===== config.mk =====
export PLATFORM = ihp-sg13g2
export DESIGN_NAME = hazard_controller
export DESIGN_NICKNAME = d
export VERILOG_FILES = /design/src/rtl/hazard_controller.sv
export SDC_FILE = /design/constraint.sdc
export NUM_CORES = 1
export LEC_CHECK = 0
export ABC_AREA = 1
export BUFFER_PORTS_ARGS = -buffer_cell sg13g2_buf_4
export CORE_ASPECT_RATIO = 0.8
export CORE_MARGIN = 20
export CORE_UTILIZATION = 54
export CTS_CLUSTER_SIZE = 4
export DETAILED_ROUTE_END_ITERATION = 6
export MAX_ROUTING_LAYER = Metal4
export PLACE_DENSITY_LB_ADDON = 0.15
export SLEW_MARGIN = 20
export SYNTH_ARGS = -nofsm -noshare
export SYNTH_HDL_FRONTEND = slang
export SYNTH_SLANG_ARGS = --single-unit

===== constraint.sdc =====
create_clock -name clk -period 2.7 [get_ports clk]
set_input_delay 0.81 -clock clk [delete_from_list [all_inputs] [get_ports clk]]
set_output_delay 0.81 -clock clk [all_outputs]
set_load 0.05 [all_outputs]

===== src/rtl/hazard_controller.sv =====
// hazard_controller
//   Pipeline sequencing controller for the 5-stage core. Resolves the hazards
//   that forwarding cannot: load-use stalls, taken-branch flushes and
//   multi-cycle MDU execution (start/done handshake with timeout abort).
//   Also keeps saturating stall/flush counters for performance monitoring.
//
// Ports
//   clk, reset_n                  clock (rising edge), async active-low reset
//   rs1_id, rs2_id                source registers of the instruction in ID
//   rs1_used, rs2_used            ID instruction really reads rs1/rs2
//   rd_ex, mem_read_ex            destination / is-load of the instruction in EX
//   branch_taken_ex               EX resolved a taken branch/jump
//   mdu_op_ex, mdu_done           MDU op in EX / MDU result valid
//   pc_en .. ex_mem_en            stage register enables
//   if_id_flush .. ex_mem_flush   load a bubble into that register
//   mdu_start                     one-cycle MDU launch pulse
//   mdu_timeout                   sticky MDU abort flag
//   busy                          waiting on the MDU
//   stall_cnt, flush_cnt          saturating performance counters
module hazard_controller #(
   parameter int unsigned REG_ADDR_W  = 6,
   parameter int unsigned CNT_W       = 16,
   parameter int unsigned MDU_TIMEOUT = 64
) (
   input  logic                  clk,
   input  logic                  reset_n,
   input  logic [REG_ADDR_W-1:0] rs1_id,
   input  logic [REG_ADDR_W-1:0] rs2_id,
   input  logic                  rs1_used,
   input  logic                  rs2_used,
   input  logic [REG_ADDR_W-1:0] rd_ex,
   input  logic                  mem_read_ex,
   input  logic                  branch_taken_ex,
   input  logic                  mdu_op_ex,
   input  logic                  mdu_done,
   output logic                  pc_en,
   output logic                  if_id_en,
   output logic                  id_ex_en,
   output logic                  ex_mem_en,
   output logic                  if_id_flush,
   output logic                  id_ex_flush,
   output logic                  ex_mem_flush,
   output logic                  mdu_start,
   output logic                  mdu_timeout,
   output logic                  busy,
   output logic [CNT_W-1:0]      stall_cnt,
   output logic [CNT_W-1:0]      flush_cnt
);

   localparam int unsigned WCNT_W = $clog2(MDU_TIMEOUT + 1);

   typedef enum logic {
      RUN      = 1'b0,
      MDU_WAIT = 1'b1
   } state_t;

   state_t             state_q, state_d;
   logic [WCNT_W-1:0]  wcnt_q, wcnt_d;
   logic               mdu_timeout_q, mdu_timeout_d;
   logic [CNT_W-1:0]   stall_cnt_q, stall_cnt_d;
   logic [CNT_W-1:0]   flush_cnt_q, flush_cnt_d;
   logic               load_use;

   // x0 is hard-wired zero, so a load targeting it never creates a hazard.
   always_comb begin
      load_use = mem_read_ex && (rd_ex != '0) &&
                 ((rs1_used && (rs1_id == rd_ex)) ||
                  (rs2_used && (rs2_id == rd_ex)));
   end

   always_comb begin
      state_d       = state_q;
      wcnt_d        = wcnt_q;
      mdu_timeout_d = mdu_timeout_q;
      pc_en         = 1'b1;
      if_id_en      = 1'b1;
      id_ex_en      = 1'b1;
      ex_mem_en     = 1'b1;
      if_id_flush   = 1'b0;
      id_ex_flush   = 1'b0;
      ex_mem_flush  = 1'b0;
      mdu_start     = 1'b0;
      busy          = 1'b0;

      case (state_q)
         RUN: begin
            if (branch_taken_ex) begin
               // Redirect wins: the MDU op in EX is on the wrong path.
               if_id_flush = 1'b1;
               id_ex_flush = 1'b1;
            end else if (mdu_op_ex) begin
               mdu_start    = 1'b1;
               pc_en        = 1'b0;
               if_id_en     = 1'b0;
               id_ex_en     = 1'b0;
               ex_mem_flush = 1'b1;
               state_d      = MDU_WAIT;
               wcnt_d       = WCNT_W'(1);
            end else if (load_use) begin
               pc_en       = 1'b0;
               if_id_en    = 1'b0;
               id_ex_flush = 1'b1;
            end
         end

         MDU_WAIT: begin
            busy = 1'b1;
            if (mdu_done) begin
               state_d = RUN;
               wcnt_d  = '0;
            end else if (wcnt_q == WCNT_W'(MDU_TIMEOUT)) begin
               // Abort: release the pipeline but push a bubble instead of a result.
               mdu_timeout_d = 1'b1;
               ex_mem_flush  = 1'b1;
               state_d       = RUN;
               wcnt_d        = '0;
            end else begin
               pc_en        = 1'b0;
               if_id_en     = 1'b0;
               id_ex_en     = 1'b0;
               ex_mem_flush = 1'b1;
               wcnt_d       = wcnt_q + WCNT_W'(1);
            end
         end

         default: begin
            state_d = RUN;
            wcnt_d  = '0;
         end
      endcase
   end

   always_comb begin
      stall_cnt_d = stall_cnt_q;
      flush_cnt_d = flush_cnt_q;
      if (!pc_en && (stall_cnt_q != '1)) begin
         stall_cnt_d = stall_cnt_q + CNT_W'(1);
      end
      if (if_id_flush && (flush_cnt_q != '1)) begin
         flush_cnt_d = flush_cnt_q + CNT_W'(1);
      end
   end

   always_ff @(posedge clk or negedge reset_n) begin
      if (!reset_n) begin
         state_q       <= RUN;
         wcnt_q        <= '0;
         mdu_timeout_q <= 1'b0;
         stall_cnt_q   <= '0;
         flush_cnt_q   <= '0;
      end else begin
         state_q       <= state_d;
         wcnt_q        <= wcnt_d;
         mdu_timeout_q <= mdu_timeout_d;
         stall_cnt_q   <= stall_cnt_d;
         flush_cnt_q   <= flush_cnt_d;
      end
   end

   always_comb begin
      mdu_timeout = mdu_timeout_q;
      stall_cnt   = stall_cnt_q;
      flush_cnt   = flush_cnt_q;
   end

endmodule


==> results.py, run 1 <==
metrics = {
    "setup_path": {
        "start_kind": "input port",
        "cp.arrival_ns": 1.65,
        "end_kind": "output pin",
        "endpoint": "pc_en",
        "crit_required_ns": 1.89,
        "crit_chain": "buf_4, inv_1, nand2_1, nand3_1, nor4_1, nand2_1, nand2_1, nand2_1, a21oi_2, inv_2, buf_4",
        "cpMostUsedCell": "nand2_1",
        "reg2reg_depth": 15,
        "cp_slowest_cell": "a21oi_2",
        "r2r_start": "stall_cnt[0]$_DFFE_PN0P_",
        "critPathMaxStageDelay_ns": 0.13,
        "r2r-end": "stall_cnt[9]$_DFFE_PN0P_",
        "path_max_fanout": 3,
        "regToRegSetupSlack_ns": 0.54,
        "crit_type": "input port to output pin",
        "crit_start": "rd_ex[0]",
    },
    "timing": {
        "fin_skew_ns": 0.004278,
        "setup_violations": 0,
        "timing.final.crit_share": 0.9116,
        "hold_viol_final": 0,
        "fmax_ghz": 0.4063,
        "finalSetupTns_ns": 0,
        "relSlewSlack": 0.8809,
        "rsz0062_at_grt": "no",
        "drv_fanout": 0,
        "worst_pin_slew_ns": 0.2986,
        "period_minus_slack_ns": 2.461,
        "slew_violations": 0,
    },
    "global_routing": {
        "grt_use_total": 0.1015,
        "antenna_found_initial": 0,
        "gr-total-overflow": 0,
        "grt_max_degree": 9,
        "grt_pass1_wl_um": 13770,
        "grt_pass1_vias": 2206,
    },
    "logic_synthesis": {
        "synthDistinctLibCells": 28,
        "synth_largest_area_cell": "dfrbpq_1",
        "ys.flop_type": "dfrbpq_1",
        "ys_seq_elements": 41,
        "synth_top_area_share": 0.4582,
        "synth_area_sq_um": 4384,
        "synthesis.nets": 333,
        "synth.avg_cell_area_sq_um": 14.28,
        "syn_inst": 307,
        "synthTopCellsByArea": "dfrbpq_1 46%, nand3_1 11%, nand2_1 10%",
        "yosysWarnings": 1,
        "synthMostInstantiatedCell": "nand2_1",
        "synth_seq_area_share": 0.4582,
        "ys_top_cells_by_count": "61 x nand2_1, 53 x nand3_1, 41 x dfrbpq_1",
    },
    "route": {
        "viasPerCell": 5.407,
        "post-route-drc-count": 0,
        "wl_metal4_um": 102,
        "postRouteAntennaNets": 0,
        "first_pass_iters": 4,
        "vias": 2141,
        "drt-metal2-wl_um": 4694,
        "wirelength_um": 8490,
        "drtIter0Drc": 69,
        "routedWlPerCell_um": 21.44,
        "dr_wl_metal3_um": 3693,
    },
    "placed_design": {
        "portBuffers": 66,
        "dpl_cell_area_sq_um": 5365,
        "dpl.hpwl_um": 7038,
        "dp_cells": 380,
        "gp_congestion": 0.6680,
    },
    "run_status": {
        "status": "finished, final reports clean",
    },
    "clocking": {
        "root_buffer": "buf_4",
        "post-cts-setup-buffer-count": 0,
        "clk_pin_slew_ns": 0.04,
        "cts-resized-gates": 0,
        "h-tree-depth": 3,
        "numCtsBuffers": 9,
        "cts.sinks": 41,
        "ctsHoldBuffers": 0,
        "clk_path_buf_depth": 2,
        "cts_tree": "built",
        "clock_latency_ns": 0.23,
    },
    "die": {
        "num_rows": 20,
        "dieArea_sq_um": 16970,
        "initial_utilization": 0.5780,
        "ios": 68,
        "n_tap_cell": 0,
        "core_sq_um": 7584,
        "die_w_um": 140.7,
        "die_h_um": 120.6,
    },
    "cells_and_area": {
        "layout-drive-gt1-share": 0.2273,
        "area_growth_pct": 26.24,
        "post-route-util": 0.7297,
        "fin_cells": 396,
        "final_nets": 417,
        "diodes": 0,
        "final_area_sq_um": 5534,
    },
    "hold_path": {
        "min_from": "mdu_timeout$_DFFE_PN0P_",
        "hp-class": "flip-flop to flip-flop",
    },
    "power": {
        "vdd_drop_max_mv": 5.064,
        "power.density_nw_per_um2": 293.0,
        "fin_total_pwr_mw": 1.622,
        "p_leak_nw": 164.2,
    },
    "job": {
        "maxCapViolations": 0,
    },
}
==> sequential cells by signal, summed over array words and instances, names as in the netlist <==
| name | flops |
|---|---|
| state_q | 1 |
| mdu_timeout | 1 |
| flush_cnt | 16 |
| stall_cnt | 16 |
| wcnt_q | 7 |
==> how the worst min path moves through the flow <==
stage,endpoint,slack [ns],depth (start not counted)
after floorplan,wcnt_q[4]$_DFFE_PN0P_,0.28,2
final,mdu_timeout$_DFFE_PN0P_,0.29,1
after CTS,mdu_timeout$_DFFE_PN0P_,0.29,1
after global routing,mdu_timeout$_DFFE_PN0P_,0.31,1
after detailed placement,mdu_timeout$_DFFE_PN0P_,0.28,1
after global placement,mdu_timeout$_DFFE_PN0P_,0.28,1
==> power breakdown <==
| group | internal (mW) | switching [mW] |
|---|---|---|
| logic | 0.159 | 0.231 |
| registers | 0.908 | 0.0531 |
| clock network | 0.130 | 0.141 |
==> cell usage in the layout (no fill, tap or decap), types with 6 or more instances in the layout <==
cell type  instances
a21oi_1           13
buf_1             16
buf_4             75
dfrbpq_1          41
inv_1             42
nand2_1           61
nand3_1           53
nor2_1            17
nor2b_1           10
o21ai_1            6
xnor2_1           13
xor2_1            12
==> kinds of logic after synthesis <==
group,count (synthesis),share of synthesized area
AO/OA/AOI/OAI,25,0.05545
XOR/XNOR,25,0.08278
buffers and inverters,45,0.06747
flip-flops,41,0.4582
other,1,0.001656
AND/OR/NAND/NOR,170,0.3344
==> per-stage QoR <==
stage	hold WS (ns)	worst slack [ns]
global route	0.3071	0.08527
CTS	0.2932	0.2319
floorplan	0.2771	0.01445
global placement	0.2802	0.2535
detailed placement	0.2808	0.2349
finish	0.2888	0.2388
==> critical path: cells and delay by family <==
kind / cells / cell delay [ns]
AOI/OAI and AO/OA: 1 / 0.13
buffers and inverters: 4 / 0.28
and+or+nand+nor: 6 / 0.43
==> layout make-up <==
class | instances | area, sq um
timing repair buffer | 82 | 1074
fill | 351 | 2050
inverter | 36 | 197.8
clock buffer | 9 | 130.6
multi-input combinational | 220 | 2077
clock inverter | 7 | 38.10
sequential | 41 | 2009
tie | 1 | 7.258
==> layer usage <==
metal   vias to the layer above  track usage  part of all wire
Metal3                       24       0.1107              0.43
Metal5                        -            -                 0
Metal4                        0    0.0005698             0.012
Metal1                     1200            -                 -
Metal2                      917       0.1897              0.55
No activity file was read; power rests on OpenSTA's default activity.
==> inputs of run 2 (changes only) <==
--- a/config.mk
+++ b/config.mk
@@ -5,11 +5,10 @@
 export SDC_FILE = /design/constraint.sdc
 export NUM_CORES = 1
 export LEC_CHECK = 0
-export ABC_AREA = 1
 export BUFFER_PORTS_ARGS = -buffer_cell sg13g2_buf_4
 export CORE_ASPECT_RATIO = 0.8
 export CORE_MARGIN = 20
-export CORE_UTILIZATION = 54
+export CORE_UTILIZATION = 53
 export CTS_CLUSTER_SIZE = 4
 export DETAILED_ROUTE_END_ITERATION = 6
 export MAX_ROUTING_LAYER = Metal4
==> run 2 against run 1 <==
- register-to-register slack better by 0.62 ns
- die area decreased by 6.5%
- non-clock buffer count decreased by 5
- clock power is essentially flat
- synthesized cell count decreased by 29%
==> results.py, run 2 <==
metrics = {
    "run_status": {
        "status": "finished, final reports clean",
    },
    "die": {
        "initial_utilization": 0.5684,
        "dieArea_sq_um": 15860,
        "die_h_um": 116.7,
        "n_tap_cell": 0,
        "die_w_um": 135.9,
        "ios": 68,
        "num_rows": 19,
        "core_sq_um": 6860,
    },
    "cells_and_area": {
        "layout-drive-gt1-share": 0.2745,
        "regArea_sq_um": 2009,
        "final_nets": 327,
        "multiInputGateArea_sq_um": 1773,
        "post-route-util": 0.7360,
        "layout_commonest_cell": "buf_4",
        "fin_cells": 306,
        "final_cell_mix": "75 x buf_4, 41 x dfrbpq_1, 25 x xnor2_1",
        "nFillCells": 319,
        "area_growth_pct": 29.50,
        "diodes": 0,
        "final_area_sq_um": 5049,
    },
    "setup_path": {
        "cpMostUsedCell": "buf_4",
        "cp.arrival_ns": 1.70,
        "crit_type": "input port to output pin",
        "crit_chain": "buf_4, xnor2_1, and4_1, a22oi_1, o21ai_1, nand2_1, buf_4",
        "end_kind": "output pin",
        "path_max_fanout": 3,
        "critPathMaxStageDelay_ns": 0.19,
        "cp_slowest_cell": "and4_1",
        "start_kind": "input port",
        "crit_required_ns": 1.89,
    },
    "timing": {
        "fin_skew_ns": 0.006847,
        "slew_violations": 0,
        "rsz0062_at_grt": "no",
        "timing.final.crit_share": 0.9288,
        "worst_pin_slew_ns": 0.2785,
        "drv_fanout": 0,
        "whs_ns": 0.2910,
        "fmax_ghz": 0.3988,
        "worst_slack_ns": 0.1922,
        "setup_violations": 0,
        "period_minus_slack_ns": 2.508,
        "hold_viol_final": 0,
        "finalSetupTns_ns": 0,
        "relSlewSlack": 0.8889,
    },
    "route": {
        "wirelength_um": 7299,
        "post-route-drc-count": 0,
        "drtIter0Drc": 57,
        "viasPerCell": 5.487,
        "first_pass_iters": 4,
        "vias": 1679,
        "postRouteAntennaNets": 0,
        "routedWlPerCell_um": 23.85,
    },
    "logic_synthesis": {
        "synthMostInstantiatedCell": "dfrbpq_1",
        "ys_top_cells_by_count": "41 x dfrbpq_1, 25 x xnor2_1, 20 x nand2_1",
        "ys_seq_elements": 41,
        "synthDistinctLibCells": 31,
        "synth_area_sq_um": 3899,
        "synth_seq_area_share": 0.5151,
        "synthesis.nets": 244,
        "synth_top_area_share": 0.5151,
        "ys.flop_type": "dfrbpq_1",
        "syn_inst": 218,
        "yosysWarnings": 1,
        "synth.avg_cell_area_sq_um": 17.89,
        "synth_largest_area_cell": "dfrbpq_1",
        "synthTopCellsByArea": "dfrbpq_1 52%, xnor2_1 9.3%, xor2_1 5.6%",
    },
    "power": {
        "power.share.switching": 0.2715,
        "vdd_drop_max_mv": 2.947,
        "p_leak_nw": 146.3,
        "power_frac_comb": 0.248,
        "fin_total_pwr_mw": 1.707,
        "intPower_mw": 1.243,
        "power.density_nw_per_um2": 338.0,
        "p_sw_uw": 463.4,
        "pwr-share-seq": 0.595,
        "clkPwrFrac": 0.157,
    },
    "global_routing": {
        "grt_pass1_wl_um": 11680,
        "antenna_found_initial": 0,
        "grt_max_degree": 9,
        "grt_pass1_vias": 1805,
        "grt_use_total": 0.09331,
        "gr-total-overflow": 0,
    },
    "clocking": {
        "post-cts-setup-buffer-count": 0,
        "h-tree-depth": 3,
        "numCtsBuffers": 9,
        "clk_path_buf_depth": 2,
        "clock_latency_ns": 0.23,
        "ctsHoldBuffers": 0,
        "clk_pin_slew_ns": 0.04,
        "root_buffer": "buf_4",
        "cts_tree": "built",
        "cts-resized-gates": 0,
        "cts.sinks": 41,
    },
    "placed_design": {
        "dpl.hpwl_um": 6065,
        "dpl_cell_area_sq_um": 4881,
        "gp_congestion": 0.6415,
        "portBuffers": 66,
        "dp_cells": 290,
        "pre_cts_ws_ns": 0.2130,
    },
    "hold_path": {
        "hp-class": "flip-flop to flip-flop",
    },
    "job": {
        "maxCapViolations": 0,
    },
}
-- run 2: cell types whose count changed in the layout (fill, tap and decap cells not counted), sizes merged, moves of 12 or more --
cell   previous run  this run
o21ai             6        18
nand2            66        20
xnor2            13        25
inv              43        17
nand3            53        19
-- run 2: power by group through the flow --
stage / combinational, mW / sequential (mW) / clock, mW
6_report: 0.423 / 1.02 / 0.268
5_1_grt: 0.450 / 1.02 / 0.295
4_1_cts: 0.429 / 1.02 / 0.274
3_5_place_dp: 0.428 / 1.03 / 0
3_3_place_gp: 0.424 / 1.02 / 0
2_1_floorplan: 0.123 / 1.15 / 0
-- run 2: layout make-up --
cell class,count,area share
Timing Repair Buffer,77,0.2055
Tie cell,1,0.001437
Multi-Input combinational cell,161,0.3511
Clock buffer,9,0.02587
Clock inverter,7,0.007546
Sequential cell,41,0.3978
Inverter,10,0.01078
-- run 2: cells by family after synthesis --
group	Yosys count	synth area share
muxes	2	0.009307
xor gates and xnor gates	40	0.1489
buffers and inverters	15	0.02839
other	1	0.001861
and+or+nand+nor	90	0.2252
DFF	41	0.5151
AOI/OAI and AO/OA	29	0.07119
-- run 2: worst max-delay path, delay by kind of cell --
kind | cells | cell delay [ns]
and+or+nand+nor | 2 | 0.31
xor gates and xnor gates | 1 | 0.09
AOI/OAI and AO/OA | 2 | 0.28
buffers and inverters | 2 | 0.21
-- run 2: layer usage --
layer	share of wire	GRT usage	up-vias	wire [um]
Metal1	-	-	946	-
Metal2	0.58	0.1740	716	4203
Metal3	0.41	0.1033	17	3013
Metal4	0.011	0	0	82
Metal5	0	-	-	0
-- run 2: worst paths after layout --
path,startpoint,slack (ns),end,cells after the start
worst max register to register,state_q$_DFF_PN0_,1.16,stall_cnt[3]$_DFFE_PN0P_,7
min in group asynchronous,reset_n,0.77,stall_cnt[4]$_DFFE_PN0P_,1
worst min register to register,flush_cnt[9]$_DFFE_PN0P_,0.29,flush_cnt[9]$_DFFE_PN0P_,1
worst min-delay path,flush_cnt[9]$_DFFE_PN0P_,0.29,flush_cnt[9]$_DFFE_PN0P_,1
max in group asynchronous,reset_n,1.45,wcnt_q[4]$_DFFE_PN0P_,3
worst max-delay path,rd_ex[2],0.19,pc_en,7
==> inputs of run 3 (changes only) <==
==> constraint.sdc (replaced) <==
create_clock -name clk -period 2.7 [get_ports clk]
set_input_delay 0.81 -clock clk [delete_from_list [all_inputs] [get_ports clk]]
set_output_delay 0.81 -clock clk [all_outputs]
set_load 0.005 [all_outputs]
==> run 3 against run 2 <==
- combinational power is 38% lower
- hold slack better by 0.00080 ns
- core utilization stayed put
- design area stayed put
- worst setup slack better by 0.061 ns
- die area stayed put
- global-route usage is 0.18 points lower
- clock power is 2% higher
- register-to-register slack hardly changed
==> results.py, run 3 (synthesis gave the netlist of run 2 again) <==
metrics = {
    "power": {
        "p_sw_uw": 309.3,
        "clkPwrFrac": 0.176,
        "p_leak_nw": 149.1,
        "pwr-share-seq": 0.655,
        "vdd_drop_max_mv": 3.232,
        "power.density_nw_per_um2": 306.7,
        "power.share.switching": 0.1997,
        "power_frac_comb": 0.169,
        "intPower_mw": 1.239,
    },
    "timing": {
        "setup_violations": 0,
        "relSlewSlack": 0.8847,
        "period_minus_slack_ns": 2.447,
        "fin_skew_ns": 0.006459,
        "worst_pin_slew_ns": 0.2892,
        "worst_slack_ns": 0.2534,
        "hold_viol_final": 0,
        "timing.final.crit_share": 0.9061,
        "rsz0062_at_grt": "no",
        "slew_violations": 0,
        "fmax_ghz": 0.4087,
        "drv_fanout": 0,
        "finalSetupTns_ns": 0,
    },
    "job": {
        "maxCapViolations": 0,
    },
    "die": {
        "die_h_um": 116.7,
        "n_tap_cell": 0,
        "dieArea_sq_um": 15860,
        "ios": 68,
        "initial_utilization": 0.5684,
        "core_sq_um": 6860,
        "num_rows": 19,
        "die_w_um": 135.9,
    },
    "cells_and_area": {
        "area_growth_pct": 29.50,
        "layout_commonest_cell": "buf_4",
        "final_area_sq_um": 5049,
        "fin_cells": 306,
        "nFillCells": 309,
        "final_cell_mix": "75 x buf_4, 41 x dfrbpq_1, 25 x xnor2_1",
        "diodes": 0,
        "layout-drive-gt1-share": 0.2745,
        "final_nets": 327,
    },
    "route": {
        "post-route-drc-count": 0,
        "viasPerCell": 5.559,
        "postRouteAntennaNets": 0,
        "first_pass_iters": 4,
        "vias": 1701,
        "drtIter0Drc": 47,
        "routedWlPerCell_um": 23.44,
        "wirelength_um": 7172,
    },
    "global_routing": {
        "grt_max_degree": 9,
        "grt_use_total": 0.09154,
        "gr-total-overflow": 0,
        "grt_pass1_wl_um": 11360,
        "grt_pass1_vias": 1777,
        "antenna_found_initial": 0,
    },
    "clocking": {
        "clk_pin_slew_ns": 0.05,
        "root_buffer": "buf_4",
        "cts-resized-gates": 0,
        "clk_path_buf_depth": 2,
        "post-cts-setup-buffer-count": 0,
        "h-tree-depth": 3,
        "cts.sinks": 41,
        "cts_tree": "built",
        "clock_latency_ns": 0.23,
        "ctsHoldBuffers": 0,
        "numCtsBuffers": 9,
    },
    "placed_design": {
        "dpl_cell_area_sq_um": 4881,
        "dp_cells": 290,
        "pre_cts_ws_ns": 0.2534,
        "dpl.hpwl_um": 6001,
        "gp_congestion": 0.6416,
        "portBuffers": 66,
    },
    "setup_path": {
        "crit_start": "rd_ex[2]",
        "cp_slowest_cell": "and4_1",
        "endpoint": "pc_en",
        "critPathBufInv": 2,
        "r2r_start": "state_q$_DFF_PN0_",
        "start_kind": "input port",
        "cp.arrival_ns": 1.64,
        "regToRegSetupSlack_ns": 1.16,
        "critPathMaxStageDelay_ns": 0.18,
        "end_kind": "output pin",
        "crit_chain": "buf_4, xnor2_1, and4_1, a22oi_1, o21ai_1, nand2_1, buf_4",
        "cpMostUsedCell": "buf_4",
        "reg2reg_depth": 7,
        "crit_required_ns": 1.89,
        "path_max_fanout": 3,
        "cp_num_cells": 7,
        "path_delay_family": "simple AND/OR/NAND/NOR gates",
        "r2r-end": "stall_cnt[3]$_DFFE_PN0P_",
        "crit_type": "input port to output pin",
    },
    "hold_path": {
        "min_from": "flush_cnt[9]$_DFFE_PN0P_",
        "hp-class": "flip-flop to flip-flop",
    },
    "run_status": {
        "status": "finished, final reports clean",
    },
}
[run 3: cell counts in the layout (fill, tap and decap cells not counted)]
Identical to the previous run, type by type.
[run 3: how the worst min path moves through the flow]
stage | endpoint | slack [ns] | depth (start not counted)
floorplan | mdu_timeout$_DFFE_PN0P_ | 0.27 | 2
detailed placement | flush_cnt[5]$_DFFE_PN0P_ | 0.29 | 1
global placement | mdu_timeout$_DFFE_PN0P_ | 0.27 | 2
finish | flush_cnt[9]$_DFFE_PN0P_ | 0.29 | 1
global route | flush_cnt[9]$_DFFE_PN0P_ | 0.30 | 1
CTS | flush_cnt[9]$_DFFE_PN0P_ | 0.30 | 1
[run 3: power by group through the flow]
| stage | clock [mW] | combinational, mW | sequential [mW] |
|---|---|---|---|
| after floorplan | 0 | 0.105 | 1.01 |
| after global placement | 0 | 0.264 | 1.02 |
| after detailed placement | 0 | 0.268 | 1.03 |
| after CTS | 0.279 | 0.268 | 1.02 |
| after global routing | 0.302 | 0.286 | 1.02 |
| final | 0.273 | 0.262 | 1.01 |
[run 3: stage by stage]
| stage | utilization | power, mW | hold slack (ns) |
|---|---|---|---|
| 2_1_floorplan | - | 1.116 | 0.2670 |
| 3_3_place_gp | 0.7115 | 1.288 | 0.2730 |
| 3_5_place_dp | 0.7115 | 1.294 | 0.2855 |
| 4_1_cts | 0.7360 | 1.563 | 0.2980 |
| 5_1_grt | 0.7360 | 1.613 | 0.3048 |
| 6_report | 0.7360 | 1.549 | 0.2918 |
[run 3: area by class of cell]
type / count / area (sq um) / area share
Sequential cell: 41 / 2009 / 0.3978
Multi-Input combinational cell: 161 / 1773 / 0.3511
Timing Repair Buffer: 77 / 1038 / 0.2055
Clock buffer: 9 / 130.6 / 0.02587
Inverter: 10 / 54.43 / 0.01078
Clock inverter: 7 / 38.10 / 0.007546
Tie cell: 1 / 7.258 / 0.001437
[run 3: per-layer routing]
layer	wire length [um]	vias to the layer above	share of wire	global-route usage
Metal1	-	945	-	-
Metal4	30	0	0.0042	0
Metal3	3079	14	0.43	0.1076
Metal2	4062	742	0.57	0.1627
Metal5	0	-	0	-
